`config.mk`:
```
export PLATFORM = ihp-sg13g2
export DESIGN_NAME = reg_bus_master
export DESIGN_NICKNAME = d
export VERILOG_FILES = /design/src/rtl/reg_bus_master_pkg.sv /design/src/rtl/reg_bus_master.sv
export SDC_FILE = /design/constraint.sdc
export NUM_CORES = 1
export LEC_CHECK = 0
export ABC_AREA = 1
export BUFFER_PORTS_ARGS = -buffer_cell sg13g2_buf_2
export CORE_MARGIN = 20
export CORE_UTILIZATION = 48
export DETAILED_ROUTE_END_ITERATION = 16
export PLACE_DENSITY = 0.78
export REMOVE_ABC_BUFFERS = 1
export SYNTH_ARGS = -nofsm -noshare
export SYNTH_HDL_FRONTEND = slang
export SYNTH_SLANG_ARGS = --single-unit
```
`constraint.sdc`:
```
create_clock -name clk -period 1.31 [get_ports clk]
set_clock_uncertainty 0.2 [all_clocks]
set_input_delay 0.262 -clock clk [delete_from_list [all_inputs] [get_ports clk]]
set_output_delay 0.262 -clock clk [all_outputs]
set_load 0.05 [all_outputs]
```
`src/rtl/reg_bus_master_pkg.sv`:
```
// reg_bus_master_pkg: FSM states and register map shared by the bus master, its responders and benches.
package reg_bus_master_pkg;

  typedef enum logic [2:0] {S_IDLE, S_SETUP, S_STROBE, S_RECOVER, S_RESP} state_e;

  localparam int A_RAND = 0;
  localparam int A_LED  = 4;

  function automatic int cnt_w(input int a, input int b);
    return $clog2((a > b ? a : b) + 1);
  endfunction

endpackage

```
`src/rtl/reg_bus_master.sv`:
```
// reg_bus_master: turns a valid/ready command stream into timed register-file strobe cycles.
module reg_bus_master
  import reg_bus_master_pkg::*;
#(
  parameter int WAIT_CYCLES    = 2,
  parameter int RECOVER_CYCLES = 1,
  parameter int ADDR_W         = 24
) (
  input  logic              clk,
  input  logic              rst_n,
  input  logic              cmd_valid,
  output logic              cmd_ready,
  input  logic              cmd_write,
  input  logic [ADDR_W-1:0] cmd_addr,
  input  logic [31:0]       cmd_wdata,
  input  logic [3:0]        cmd_be,
  output logic              rsp_valid,
  input  logic              rsp_ready,
  output logic [31:0]       rsp_rdata,
  output logic              bus_as,
  output logic              bus_rs_n,
  output logic              bus_ws_n,
  output logic [ADDR_W-1:0] bus_address,
  output logic [31:0]       bus_wdata,
  output logic [3:0]        bus_be,
  input  logic [31:0]       bus_rdata
);

  localparam int CW = cnt_w(WAIT_CYCLES, RECOVER_CYCLES);

  state_e            state_q, state_d;
  logic [CW-1:0]     cnt_q, cnt_d;
  logic              wr_q, wr_d, as_q, as_d, rs_n_q, rs_n_d, ws_n_q, ws_n_d;
  logic [ADDR_W-1:0] addr_q, addr_d;
  logic [31:0]       wdata_q, wdata_d, rdata_q, rdata_d;
  logic [3:0]        be_q, be_d;
  logic              accept;

  assign cmd_ready   = state_q == S_IDLE;
  assign rsp_valid   = state_q == S_RESP;
  assign accept      = cmd_valid && cmd_ready;
  assign rsp_rdata   = rdata_q;
  assign bus_as      = as_q;
  assign bus_rs_n    = rs_n_q;
  assign bus_ws_n    = ws_n_q;
  assign bus_address = addr_q;
  assign bus_wdata   = wdata_q;
  assign bus_be      = be_q;

  // One down-counter times both the strobe and the recovery phase.
  always_comb begin
    state_d = state_q;
    cnt_d   = cnt_q;
    case (state_q)
      S_IDLE:    state_d = cmd_valid ? S_SETUP : S_IDLE;
      S_SETUP: begin
        state_d = S_STROBE;
        cnt_d   = CW'(WAIT_CYCLES - 1);
      end
      S_STROBE: begin
        state_d = cnt_q == '0 ? S_RECOVER : S_STROBE;
        cnt_d   = cnt_q == '0 ? CW'(RECOVER_CYCLES - 1) : cnt_q - 1'b1;
      end
      S_RECOVER: begin
        state_d = cnt_q == '0 ? S_RESP : S_RECOVER;
        cnt_d   = cnt_q == '0 ? cnt_q : cnt_q - 1'b1;
      end
      S_RESP:    state_d = rsp_ready ? S_IDLE : S_RESP;
      default:   state_d = S_IDLE;
    endcase
    wr_d    = accept ? cmd_write : wr_q;
    addr_d  = accept ? cmd_addr : addr_q;
    wdata_d = accept ? cmd_wdata : wdata_q;
    be_d    = accept ? cmd_be : be_q;
    as_d    = state_d == S_SETUP || state_d == S_STROBE;
    rs_n_d  = !(state_d == S_STROBE && !wr_d);
    ws_n_d  = !(state_d == S_STROBE && wr_d);
    rdata_d = (state_q == S_STROBE && cnt_q == '0 && !wr_q) ? bus_rdata : rdata_q;
  end

  always_ff @(posedge clk or negedge rst_n) begin
    if (!rst_n) begin
      state_q <= S_IDLE;
      cnt_q   <= '0;
      wr_q    <= 1'b0;
      as_q    <= 1'b0;
      rs_n_q  <= 1'b1;
      ws_n_q  <= 1'b1;
      addr_q  <= '0;
      wdata_q <= '0;
      be_q    <= '0;
      rdata_q <= '0;
    end else begin
      state_q <= state_d;
      cnt_q   <= cnt_d;
      wr_q    <= wr_d;
      as_q    <= as_d;
      rs_n_q  <= rs_n_d;
      ws_n_q  <= ws_n_d;
      addr_q  <= addr_d;
      wdata_q <= wdata_d;
      be_q    <= be_d;
      rdata_q <= rdata_d;
    end
  end

endmodule
```
Word-level counts from Yosys, hierarchy flattened --
Index checks and enable logic that the tools add are counted. W data, S select, Z words.
Operators by class: add/sub/neg operators 1, $mul 0, divide/modulo/power cells 0, $lt $le $gt $ge 0, equal/unequal tests 7, shift-type cells 0, multiplexer cells 9, bitwise operators 0, reduce and logical (&&, ||, !) cells 14
Operators with widths (count):
- $pmux W3 S5 | 1
- $eq A3 B2 Y1 const B | 3
- $eq A3 B1 Y1 const B | 2
- $mux W3 | 2
- $pmux W2 S3 | 1
- $logic_and A1 B1 Y1 | 5
- $logic_not A1 Y1 | 4
- $mux W2 | 2
- $eq A3 B3 Y1 const B | 1
- $logic_not A3 Y1 | 1
- $mux W1 | 3
- $reduce_bool A3 Y1 | 1
- $logic_not A2 Y1 | 1
- $ne A2 B2 Y1 const B | 1
- $reduce_and A2 Y1 | 1
- $sub A2 B1 Y2 const B | 1
- $logic_or A1 B1 Y1 | 1
Storage, ports and cells: bits in registers 101, bits in latches 0, RAM bits 0, bits in read-only memories 0, bits of input ports 97, output and inout port bits 97, word-level logic and storage cells 41, memories kept 0

Depth between registers and ports, before layout --
Gate-level depths: netlist of run 1.
depth in word-level cells 6, depth in mapped cells 7, depth with buffers taken out 6

Least setup slack after synthesis of run 1 --
OpenSTA, ideal clock, no wires.
kind reg-to-reg, start register state_q[2], end register state_q[2], library setup time 0.128 ns, arrival time 0.995 ns, data required time 0.982 ns, setup slack -0.013 ns, stages on the path, launching flop included 5, path buffers 0, clock period less this slack 1.323 ns, cell sequence dfrbpq_1 inv_2 nor3_1 nand2b_1 o21ai_1
On the way: longest elaborated chain between the ends 2, elaborated cells on any way between the ends 6, those cells by class eq/ne: 4; mux: 1; reduce/logical: 1
Ends and longest elaborated chain:
- from (decl) | RTL line reg_bus_master.sv:31 | state_e state_q, state_d;
- from (signal assigned) | RTL line reg_bus_master.sv:94 | state_q <= state_d;
- $eq A3 B3 Y1
- via rsp_valid | RTL line reg_bus_master.sv:17 | output logic rsp_valid,
- $pmux W3 S5 | RTL line reg_bus_master.sv:54 | case (state_q)
- via state_d[2] | RTL line reg_bus_master.sv:31
The timed path passes the listed nets, and every way through them passes these cells. A chain may end at the register's enable or synchronous reset.

Final worst setup path of run 1 --
start register state_q[2], end output port rsp_valid
On the way: longest elaborated chain between the ends 1
Ends and longest elaborated chain:
- $eq A3 B3 Y1 | RTL line reg_bus_master.sv:40 | assign rsp_valid = state_q == S_RESP;
- to (decl) | RTL line reg_bus_master.sv:17
Every way passes these cells.

==> run summary, run 1 <==
Critical Path Start Type: flip-flop
Max-slew violations: 0
Most frequent cells in the layout: 206 x buf_2, 98 x dfrbpq_1, 95 x dlygate4sd3_1
Slew margin rel.: 0.8961
Antenna diode instance count: 0
Vias per cell: 5.226
R2r endpoint: rsp_rdata[27]$_DFFE_PN0P_
RSZ-0062 raised after global routing: true
Fin. Hold Viols: 0
Clk Latency, worst-skew pair: 340 ps
DIE AREA: 27,170 µm²
Tightest Pin Transition: 260.5 ps
GRT Overall Usage: 0.09582
R2R cell count: 7
Leak Pwr: 346.8 nW
H-tree levels: 4
Yosys top cell area share: 0.6616
Reg2reg start: state_q[1]$_DFF_PN0_
WL/cell: 29.13 µm
Maxcap violations: 0
CP Max Fanout: 4
Die X: 164.8 µm
Setup violations, final: 1
Die H: 164.8 µm
Failing checks: fanout limit, setup timing
Hold WS: 43.23 ps
Total core area: 15,040 µm²
Ports: 194
Clock sinks: 101
I/O Buffers: 193
Arr. time, crit path: 860 ps
Fmax: 0.7551 GHz
Vias in the first global route: 3,663
GRT Residual Overflow: 0
CTS Buf Count: 17
P per Cell Area: 1273 nW/µm²
R2R setup slack: 0 ps
Total power draw: 14.59 mW
Antenna violations before repair: 0
Register bit total from synthesis: 101
Commonest non-fill, non-tap cell in the layout: buf_2
Worst slack, placed: 58.74 ps
Starting density of the core: 0.4973
Synth cell types: 19
Vias post-DR: 3,522
Final wirelength: 19,640 µm
Worst min path class: input port to async pin
CTS tree: built
Final Net Count: 762
Post-synthesis sequential area ratio: 0.6616
DP Area: 9232 µm²
CTS max path bufs: 2
Synth-to-layout area growth: 53.20%
Cell taking the most area after synthesis: dfrbpq_1
Clock slew at reported path FFs: 40 ps
Routability cong.: 0.5729
Drt first-iter violations: 158
Tapcells: 0
Placed wire-length estimate: 13,380 µm
Post-route cell area: 11,460 µm²
YS warnings: 1
Crit Path Category: flip-flop to primary output
Critical path endpoint category: primary output
Crit path required time: 850 ps
Synth Cell Area: 7479 µm²
Min setup slack post-route: -14.41 ps
Period utilization: 1.011
First-pass GRT wire length: 28,120 µm
Peak supply drop: 74,300 µV
Clock Root Buffer: buf_4
First-pass DRT Iterations: 4
Pin count of the biggest net entering global routing: 17
Fraction of layout cells with a size suffix above 1: 0.3680
Synth Area per Inst: 23.82 µm²
Row count: 32
Post-route minimum period: 1324 ps
Area contributors post-synth: dfrbpq_1 66%, mux2_1 14%, o21ai_1 4.2%
Drc violations: 0
Syn Inst Count: 314
Status: finished, violations left
Post-DRT Antenna Nets: 0
Max-fanout violation count: 1
## final cells by class
type | instances | area [µm²]
clock buffer | 17 | 391.9
clock inverter | 11 | 59.88
fill | 566 | 3580
inverter | 42 | 234.1
multi-input combinational | 157 | 1918
sequential | 101 | 4953
timing repair buffer | 346 | 3901
## routing by layer
metal | track usage | vias to the layer above | wire [µm] | part of all wire
Metal5 | 0 | - | 0 | 0
Metal4 | 0.001524 | 0 | 604 | 0.031
Metal3 | 0.1322 | 87 | 7576 | 0.39
Metal2 | 0.2655 | 1615 | 11460 | 0.58
Metal1 | - | 1820 | - | -
## metrics by stage
step	setup TNS, ps	utilization	std cells
2_1_floorplan	-133780	-	300
5_1_grt	-604.8	0.7619	674
3_3_place_gp	0	0.6139	536
4_1_cts	-1.469	0.7518	663
6_report	-14.41	0.7619	674
3_5_place_dp	0	0.6139	536
## worst max-delay path, cell delays in order, from the launching register on
cell and delay [ps]:
dfrbpq_2 210, inv_4 40, nor3_2 140, buf_8 130
## sequential cells by signal, summed over array words and instances (netlist names)
register and cells:
bus_wdata 32, rsp_rdata 32, bus_address 24, bus_be 4
state_q 3, cnt_q 2, bus_as 1, bus_rs_n 1
bus_ws_n 1, wr_q 1
## Yosys cell counts
library cell  number
a21oi_1            2
buf_16             6
buf_4              7
buf_8              1
dfrbpq_1         101
inv_1             41
inv_2              1
mux2_1            59
mux2_2             1
nand2_1           41
nand2_2            1
nand2b_1           3
nand3_1            3
nand4_1            2
nor2_1             4
nor2_2             1
nor3_1             4
nor3_2             1
o21ai_1           35
## power by group
| group | internal, mW | total (mW) | switching [mW] |
|---|---|---|---|
| sequential | 6.30 | 6.86 | 0.560 |
| clock | 0.947 | 1.71 | 0.759 |
| combinational | 2.20 | 6.03 | 3.83 |
| total | 9.44 | 14.6 | 5.15 |
## cell families after synthesis
logic type             synth area share
buffers and inverters           0.08394
and+or+nand+nor                 0.06380
muxes                            0.1458
AOI/OAI and AO/OA               0.04488
DFF                              0.6616
## timing repair
item                                    in CTS  in global routing
resized for setup                            8                 16
hold buffers                                95                  0
setup buffers                                4                 11
pin swaps                                    1                  8
endpoints found under the setup margin       2                 79
hold endpoints to repair                    94                  0
## how the worst max path moves through the flow
stage / from / end / slack (ps) / depth (start not counted)
2_1_floorplan: state_q[1]$_DFF_PN0_ / bus_wdata[30]$_DFFE_PN0P_ / -1700 / 3
3_3_place_gp: cmd_valid / bus_address[1]$_DFFE_PN0P_ / 70 / 5
3_5_place_dp: cmd_valid / bus_address[12]$_DFFE_PN0P_ / 60 / 5
4_1_cts: state_q[2]$_DFF_PN0_ / rsp_valid / -1 / 3
5_1_grt: state_q[2]$_DFF_PN0_ / rsp_valid / -90 / 3
6_report: state_q[2]$_DFF_PN0_ / rsp_valid / -10 / 3
No activity file was read; power rests on OpenSTA's default activity.
==> run 2: changes to the inputs <==
--- a/config.mk
+++ b/config.mk
@@ -6,11 +6,11 @@
 export NUM_CORES = 1
 export LEC_CHECK = 0
 export ABC_AREA = 1
-export BUFFER_PORTS_ARGS = -buffer_cell sg13g2_buf_2
+export BUFFER_PORTS_ARGS = -buffer_cell sg13g2_buf_4
 export CORE_MARGIN = 20
-export CORE_UTILIZATION = 48
+export CORE_UTILIZATION = 44
 export DETAILED_ROUTE_END_ITERATION = 16
-export PLACE_DENSITY = 0.78
+export PLACE_DENSITY = 0.75
 export REMOVE_ABC_BUFFERS = 1
 export SYNTH_ARGS = -nofsm -noshare
 export SYNTH_HDL_FRONTEND = slang
==> constraint.sdc (replaced) <==
create_clock -name clk -period 1.1 [get_ports clk]
set_clock_uncertainty 0.2 [all_clocks]
set_input_delay 0.22 -clock clk [delete_from_list [all_inputs] [get_ports clk]]
set_output_delay 0.22 -clock clk [all_outputs]
set_load 0.05 [all_outputs]
==> run 2 against run 1 <==
Effect of this change:
- the flow still finishes with violations (fanout limit, setup timing)
- critical path type unchanged
- sequential cell count unchanged
- setup slack got worse by 220 ps
- clock power increased by 21%
- clock-buffer cell count unchanged
- sequential power increased by 28%
- critical path depth unchanged
- die area increased by 6.8%
- register-to-register slack got worse by 220 ps
- via count increased by 10%
- global-route usage increased by 0.11 points
==> run summary, run 2 (synthesis gave the netlist of run 1 again) <==
Die X: 170.4 µm (+3.4%)
H-tree levels: 4 (unchanged)
Worst min path class: input port to async pin
Crit path required time: 680 ps (-170 ps)
First-pass DRT Iterations: 4 (unchanged)
Clock slew at reported path FFs: 40 ps (about the same)
GRT Residual Overflow: 0 (unchanged)
Clk pwr share: 0.095 (-0.022)
Setup violations, final: 97 (+96)
Net Sw Power: 7.099 mW (+38%)
Layout Cells excl Fill: 687 (+1.9%)
Drc violations: 0 (unchanged)
Part of the power in combinational logic: 0.500 (+0.087)
Starting density of the core: 0.4609 (-0.03643)
Antenna diode instance count: 0 (unchanged)
Internal power: 14.64 mW (+55%)
CP Max Fanout: 4 (unchanged)
Bufs and invs on worst path: 2 (unchanged)
Leak Pwr: 340.9 nW (-1.7%)
Reg2reg start: state_q[1]$_DFF_PN0_
Drt first-iter violations: 248 (+57%)
Routability cong.: 0.5634 (-1.7%)
Row count: 33 (+3.1%)
Period utilization: 1.217
Arr. time, crit path: 920 ps (+60 ps)
DIE AREA: 29,030 µm² (+6.8%)
Failing checks: fanout limit, setup timing
Tapcells: 0 (unchanged)
Fin. Hold Viols: 0 (unchanged)
Most frequent cells in the layout: 129 x buf_8, 102 x buf_4, 95 x dlygate4sd3_1
Pin count of the biggest net entering global routing: 17 (unchanged)
Placed wire-length estimate: 14,060 µm (+5.1%)
Fmax: 0.7472 GHz
Total power draw: 21.74 mW (+49%)
WL Metal2: 14,980 µm (+31%)
Vias per cell: 5.658 (+8.3%)
Most used cell, CP: buf_8
Reg power frac: 0.404 (-0.066)
Final Net Count: 775 (+1.7%)
Top layer in use: Metal4
Max-fanout violation count: 1 (unchanged)
Die H: 170.4 µm (+3.4%)
I/O Buffers: 193 (unchanged)
CTS Buf Count: 17 (unchanged)
Critical Path Start Type: flip-flop
Tightest Pin Transition: 226.7 ps (-33.81 ps)
Post-route minimum period: 1338 ps
Sw frac: 0.3265 (-0.02640)
Antenna violations before repair: 0 (unchanged)
Synth-to-layout area growth: 92.12%
Critical path endpoint category: primary output
CP Cell Sequence: buf_8 -> nor3_2 -> buf_8
Clock sinks: 101 (unchanged)
Status: finished, violations left
Commonest non-fill, non-tap cell in the layout: buf_8
Slew margin rel.: 0.9096 (+0.01348)
Total core area: 16,230 µm² (+7.9%)
Placed cells: 552 (+3.0%)
DP Area: 10,610 µm² (+15%)
Max-slew violations: 0 (unchanged)
CTS max path bufs: 2 (unchanged)
Ports: 194 (unchanged)
CP max-delay cell: dfrbpq_2
Post-route cell area: 14,370 µm² (+25%)
CP top delay family: buffers and inverters
Crit Path Category: flip-flop to primary output
P per Cell Area: 1513 nW/µm² (+19%)
Peak supply drop: 24,200 µV (-67%)
Critical path origin: state_q[1]$_DFF_PN0_
Vias post-DR: 3,887 (+10%)
Fraction of layout cells with a size suffix above 1: 0.4847 (+0.1168)
GRT Overall Usage: 0.09697 (+0.001144)
CTS tree: built
Metal3 WL: 8507 µm (+12%)
First-pass GRT wire length: 30,640 µm (+9.0%)
Wire length on Metal4: 1031 µm (+71%)
Worst slack, placed: -68.67 ps (-127.4 ps)
WL/cell: 35.69 µm (+23%)
Clk Latency, worst-skew pair: 330 ps (about the same)
Post-DRT Antenna Nets: 0 (unchanged)
Min setup slack post-route: -238.3 ps (-223.9 ps)
Vias in the first global route: 3,841 (+4.9%)
Maxcap violations: 0 (unchanged)
RSZ-0062 raised after global routing: true
Final wirelength: 24,520 µm (+25%)
Delay of the slowest critical-path stage: 210 ps (about the same)
Clock Root Buffer: buf_4
-- run 2: cell count changes in the layout (fill, tap and decap cells not counted), sizes merged --
| cell | delta |
|---|---|
| buf | +13 |
-- run 2: timing repair --
item | in CTS | in global routing
setup endpoints to repair | 94 | 193
setup buffers | 5 | 8
pin swaps | 5 | 11
resized for setup | 32 | 186
hold buffers | 95 | 0
endpoints found under the hold margin | 94 | 0
-- run 2: layout make-up --
| cell class | count | area (µm²) |
|---|---|---|
| repair buffers | 359 | 6668 |
| clock buffers | 17 | 391.9 |
| inverters | 42 | 237.7 |
| clock inverters | 11 | 59.88 |
| fillers | 378 | 1858 |
| flip-flops and latches | 101 | 5057 |
| multi-input cells | 157 | 1954 |
-- run 2: metal layers --
layer / vias to the layer above / global-route usage
Metal1: 1850 / -
Metal2: 1905 / 0.2724
Metal3: 132 / 0.1303
Metal4: 0 / 0.003012
Metal5: - / 0
-- run 2: through the flow --
step / util / setup TNS (ps) / hold slack, ps
floorplan: - / -154540 / 57.70
global placement: 0.6537 / -1881 / 78.51
detailed placement: 0.6537 / -3216 / 81.62
CTS: 0.7937 / -10120 / 11.74
global route: 0.8855 / -17640 / 8.926
finish: 0.8855 / -12130 / 17.10
-- run 2: final timing paths --
| kind | cells after the start | endpoint | slack (ps) |
|---|---|---|---|
| max in group asynchronous | 3 | rsp_rdata[17]$_DFFE_PN0P_ | 460 |
| worst min-delay path | 2 | bus_address[11]$_DFFE_PN0P_ | 20 |
| min in group clk | 2 | rsp_rdata[9]$_DFFE_PN0P_ | 110 |
| worst max-delay path | 3 | rsp_valid | -240 |
| worst max register to register | 8 | rsp_rdata[8]$_DFFE_PN0P_ | -220 |
| worst min register to register | 2 | rsp_rdata[9]$_DFFE_PN0P_ | 110 |
-- run 2: power groups by stage --
stage	clock network, mW	logic [mW]	registers, mW
final	2.07	10.9	8.79
after floorplan	0	2.04	10.8
after global placement	0	7.72	8.18
after global routing	2.22	11.3	8.93
after detailed placement	0	7.85	8.21
after CTS	2.06	8.50	8.21
==> run 3: changes to the inputs <==
--- a/config.mk
+++ b/config.mk
@@ -11,7 +11,6 @@
 export CORE_UTILIZATION = 44
 export DETAILED_ROUTE_END_ITERATION = 16
 export PLACE_DENSITY = 0.75
-export REMOVE_ABC_BUFFERS = 1
 export SYNTH_ARGS = -nofsm -noshare
 export SYNTH_HDL_FRONTEND = slang
 export SYNTH_SLANG_ARGS = --single-unit
==> run 3 against run 2 <==
Effect of this change:
- die area unchanged
- hold slack better by 97 ps
- clock power about the same
- the flow still finishes with violations (fanout limit, setup timing)
- sequential power is 0.9% higher
- critical path type unchanged
==> run summary, run 3 (synthesis gave the netlist of run 1 again) <==
R2R cell count: 8 (unchanged)
Tightest Pin Transition: 246.6 ps (+19.94 ps)
Reg power frac: 0.399 (-0.005)
Worst Min Path Start: rsp_rdata[31]$_DFFE_PN0P_
DP Area: 10,620 µm² (+0.15%)
Finished Core Util: 0.9028 (+0.01733)
Vias in the first global route: 4,044 (+5.3%)
H-tree levels: 4 (unchanged)
Critical Path Start Type: flip-flop
Routability cong.: 0.5874 (+4.3%)
Net Sw Power: 7.165 mW (+0.92%)
Most frequent cells in the layout: 136 x buf_8, 101 x buf_4, 96 x dlygate4sd3_1
Vias per cell: 5.498 (-2.8%)
CTS Buf Count: 17 (unchanged)
Final wirelength: 24,280 µm (-0.98%)
Slew margin rel.: 0.9017 (-0.007951)
Die X: 170.4 µm (unchanged)
Placed wire-length estimate: 14,190 µm (+0.90%)
Max-fanout violation count: 1 (unchanged)
Layout Cells excl Fill: 699 (+1.7%)
I/O Buffers: 193 (unchanged)
Post-route minimum period: 1307 ps (-31.59 ps)
Row count: 33 (unchanged)
Clock Root Buffer: buf_4
CTS max path bufs: 2 (unchanged)
Max-slew violations: 0 (unchanged)
CP Max Fanout: 4 (unchanged)
Critical path endpoint category: primary output
Setup violations, final: 100 (+3.1%)
First-pass GRT wire length: 31,670 µm (+3.4%)
P per Cell Area: 1516 nW/µm² (+0.20%)
Fraction of layout cells with a size suffix above 1: 0.5207 (+0.03603)
RSZ-0062 raised after global routing: true
Final Net Count: 787 (+1.5%)
Die H: 170.4 µm (unchanged)
Period utilization: 1.188 (-0.02872)
Arr. time, crit path: 890 ps (-30 ps)
Internal power: 15.05 mW (+2.8%)
Hold path endpoint: rsp_rdata[31]$_DFFE_PN0P_
Ports: 194 (unchanged)
DIE AREA: 29,030 µm² (unchanged)
Peak supply drop: 40,270 µV (+66%)
Min setup slack post-route: -206.7 ps (+31.59 ps)
Syn Nets: 411
Fmax: 0.7653 GHz (+2.4%)
WL/cell: 34.74 µm (-2.7%)
GRT Overall Usage: 0.09993 (+0.002963)
Maxcap violations: 0 (unchanged)
Drt first-iter violations: 293 (+18%)
Clk pwr share: 0.094 (about the same)
First-pass DRT Iterations: 4 (unchanged)
R2R setup slack: -200 ps (+20 ps)
Crit Path Category: flip-flop to primary output
Fill cells: 347 (-8.2%)
Synth-to-layout area growth: 95.88%
Fin. Hold Viols: 0 (unchanged)
Vias post-DR: 3,843 (-1.1%)
Tapcells: 0 (unchanged)
Drc violations: 0 (unchanged)
Total core area: 16,230 µm² (unchanged)
Placed cells: 553 (+0.18%)
Failing checks: fanout limit, setup timing
Leak Pwr: 334.2 nW (-2.0%)
Antenna violations before repair: 0 (unchanged)
Part of the power in combinational logic: 0.506 (+0.006)
CTS tree: built
Clk Latency, worst-skew pair: 330 ps (about the same)
Post-DRT Antenna Nets: 0 (unchanged)
Sw frac: 0.3225 (-0.003963)
Clock slew at reported path FFs: 40 ps (about the same)
Hold path cells: 2
Crit path required time: 680 ps (about the same)
Worst min path class: flip-flop to flip-flop
Clock sinks: 101 (unchanged)
R2r endpoint: bus_rs_n$_DFF_PN1_
Starting density of the core: 0.4609 (unchanged)
Post-route cell area: 14,650 µm² (+2.0%)
Status: finished, violations left
Reg2reg start: state_q[0]$_DFF_PN0_
GRT Residual Overflow: 0 (unchanged)
Pin count of the biggest net entering global routing: 17 (unchanged)
Antenna diode instance count: 0 (unchanged)
Commonest non-fill, non-tap cell in the layout: buf_8
## run 3: cell count changes in the layout (fill, tap and decap cells not counted), sizes merged
| cell | change |
|---|---|
| dlygate4sd3 | +1 |
| buf | +11 |
## run 3: timing repair
action	in CTS	in global routing
endpoints found under the setup margin	99	197
pin swaps	17	12
hold buffers	96	0
resized for setup	89	163
setup buffers	25	8
hold endpoints to repair	102	0
## run 3: through the flow
stage	setup slack (ps)	TNS [ps]	power (mW)	hold slack [ps]
6_report	-206.7	-12830	22.21	114.0
4_1_cts	-213.9	-7965	19.93	93.28
5_1_grt	-267.5	-18440	22.92	124.8
3_5_place_dp	-125.1	-5854	16.06	84.71
3_3_place_gp	-91.24	-4324	15.90	80.51
2_1_floorplan	14.84	0	12.95	57.70
## run 3: how the worst max path moves through the flow
stage | startpoint | end | cells past startpoint
floorplan | state_q[1]$_DFF_PN0_ | bus_address[0]$_DFFE_PN0P_ | 5
global placement | cmd_valid | bus_wdata[10]$_DFFE_PN0P_ | 5
detailed placement | state_q[1]$_DFF_PN0_ | rsp_rdata[8]$_DFFE_PN0P_ | 6
CTS | state_q[2]$_DFF_PN0_ | rsp_valid | 4
global route | state_q[0]$_DFF_PN0_ | bus_rs_n$_DFF_PN1_ | 8
finish | state_q[1]$_DFF_PN0_ | rsp_valid | 3
## run 3: critical path, stage by stage (launching register included)
cell,delay (ps)
dfrbpq_2,210
buf_8,90
nor3_2,130
buf_8,120
## run 3: power by group through the flow
| stage | Combinational (mW) | Sequential [mW] | Clock [mW] |
|---|---|---|---|
| final | 11.2 | 8.87 | 2.10 |
| after global routing | 11.7 | 8.98 | 2.25 |
| after CTS | 9.59 | 8.27 | 2.07 |
| after detailed placement | 7.85 | 8.21 | 0 |
| after global placement | 7.71 | 8.19 | 0 |
| after floorplan | 2.18 | 10.8 | 0 |
## run 3: area by class of cell
cell class                 instances  area (µm²)  area share
sequential                       101        5095      0.3478
inverter                          42       234.1     0.01598
clock buffer                      17       391.9     0.02675
timing repair buffer             371        6918      0.4723
multi-input combinational        157        1950      0.1331
clock inverter                    11       59.88    0.004087
## run 3: per-layer routing
metal	vias up	global-route usage	routed length, µm
Metal1	1870	-	-
Metal2	1874	0.2733	14400
Metal3	99	0.1409	9189
Metal4	0	0.001902	695
Metal5	-	0	0
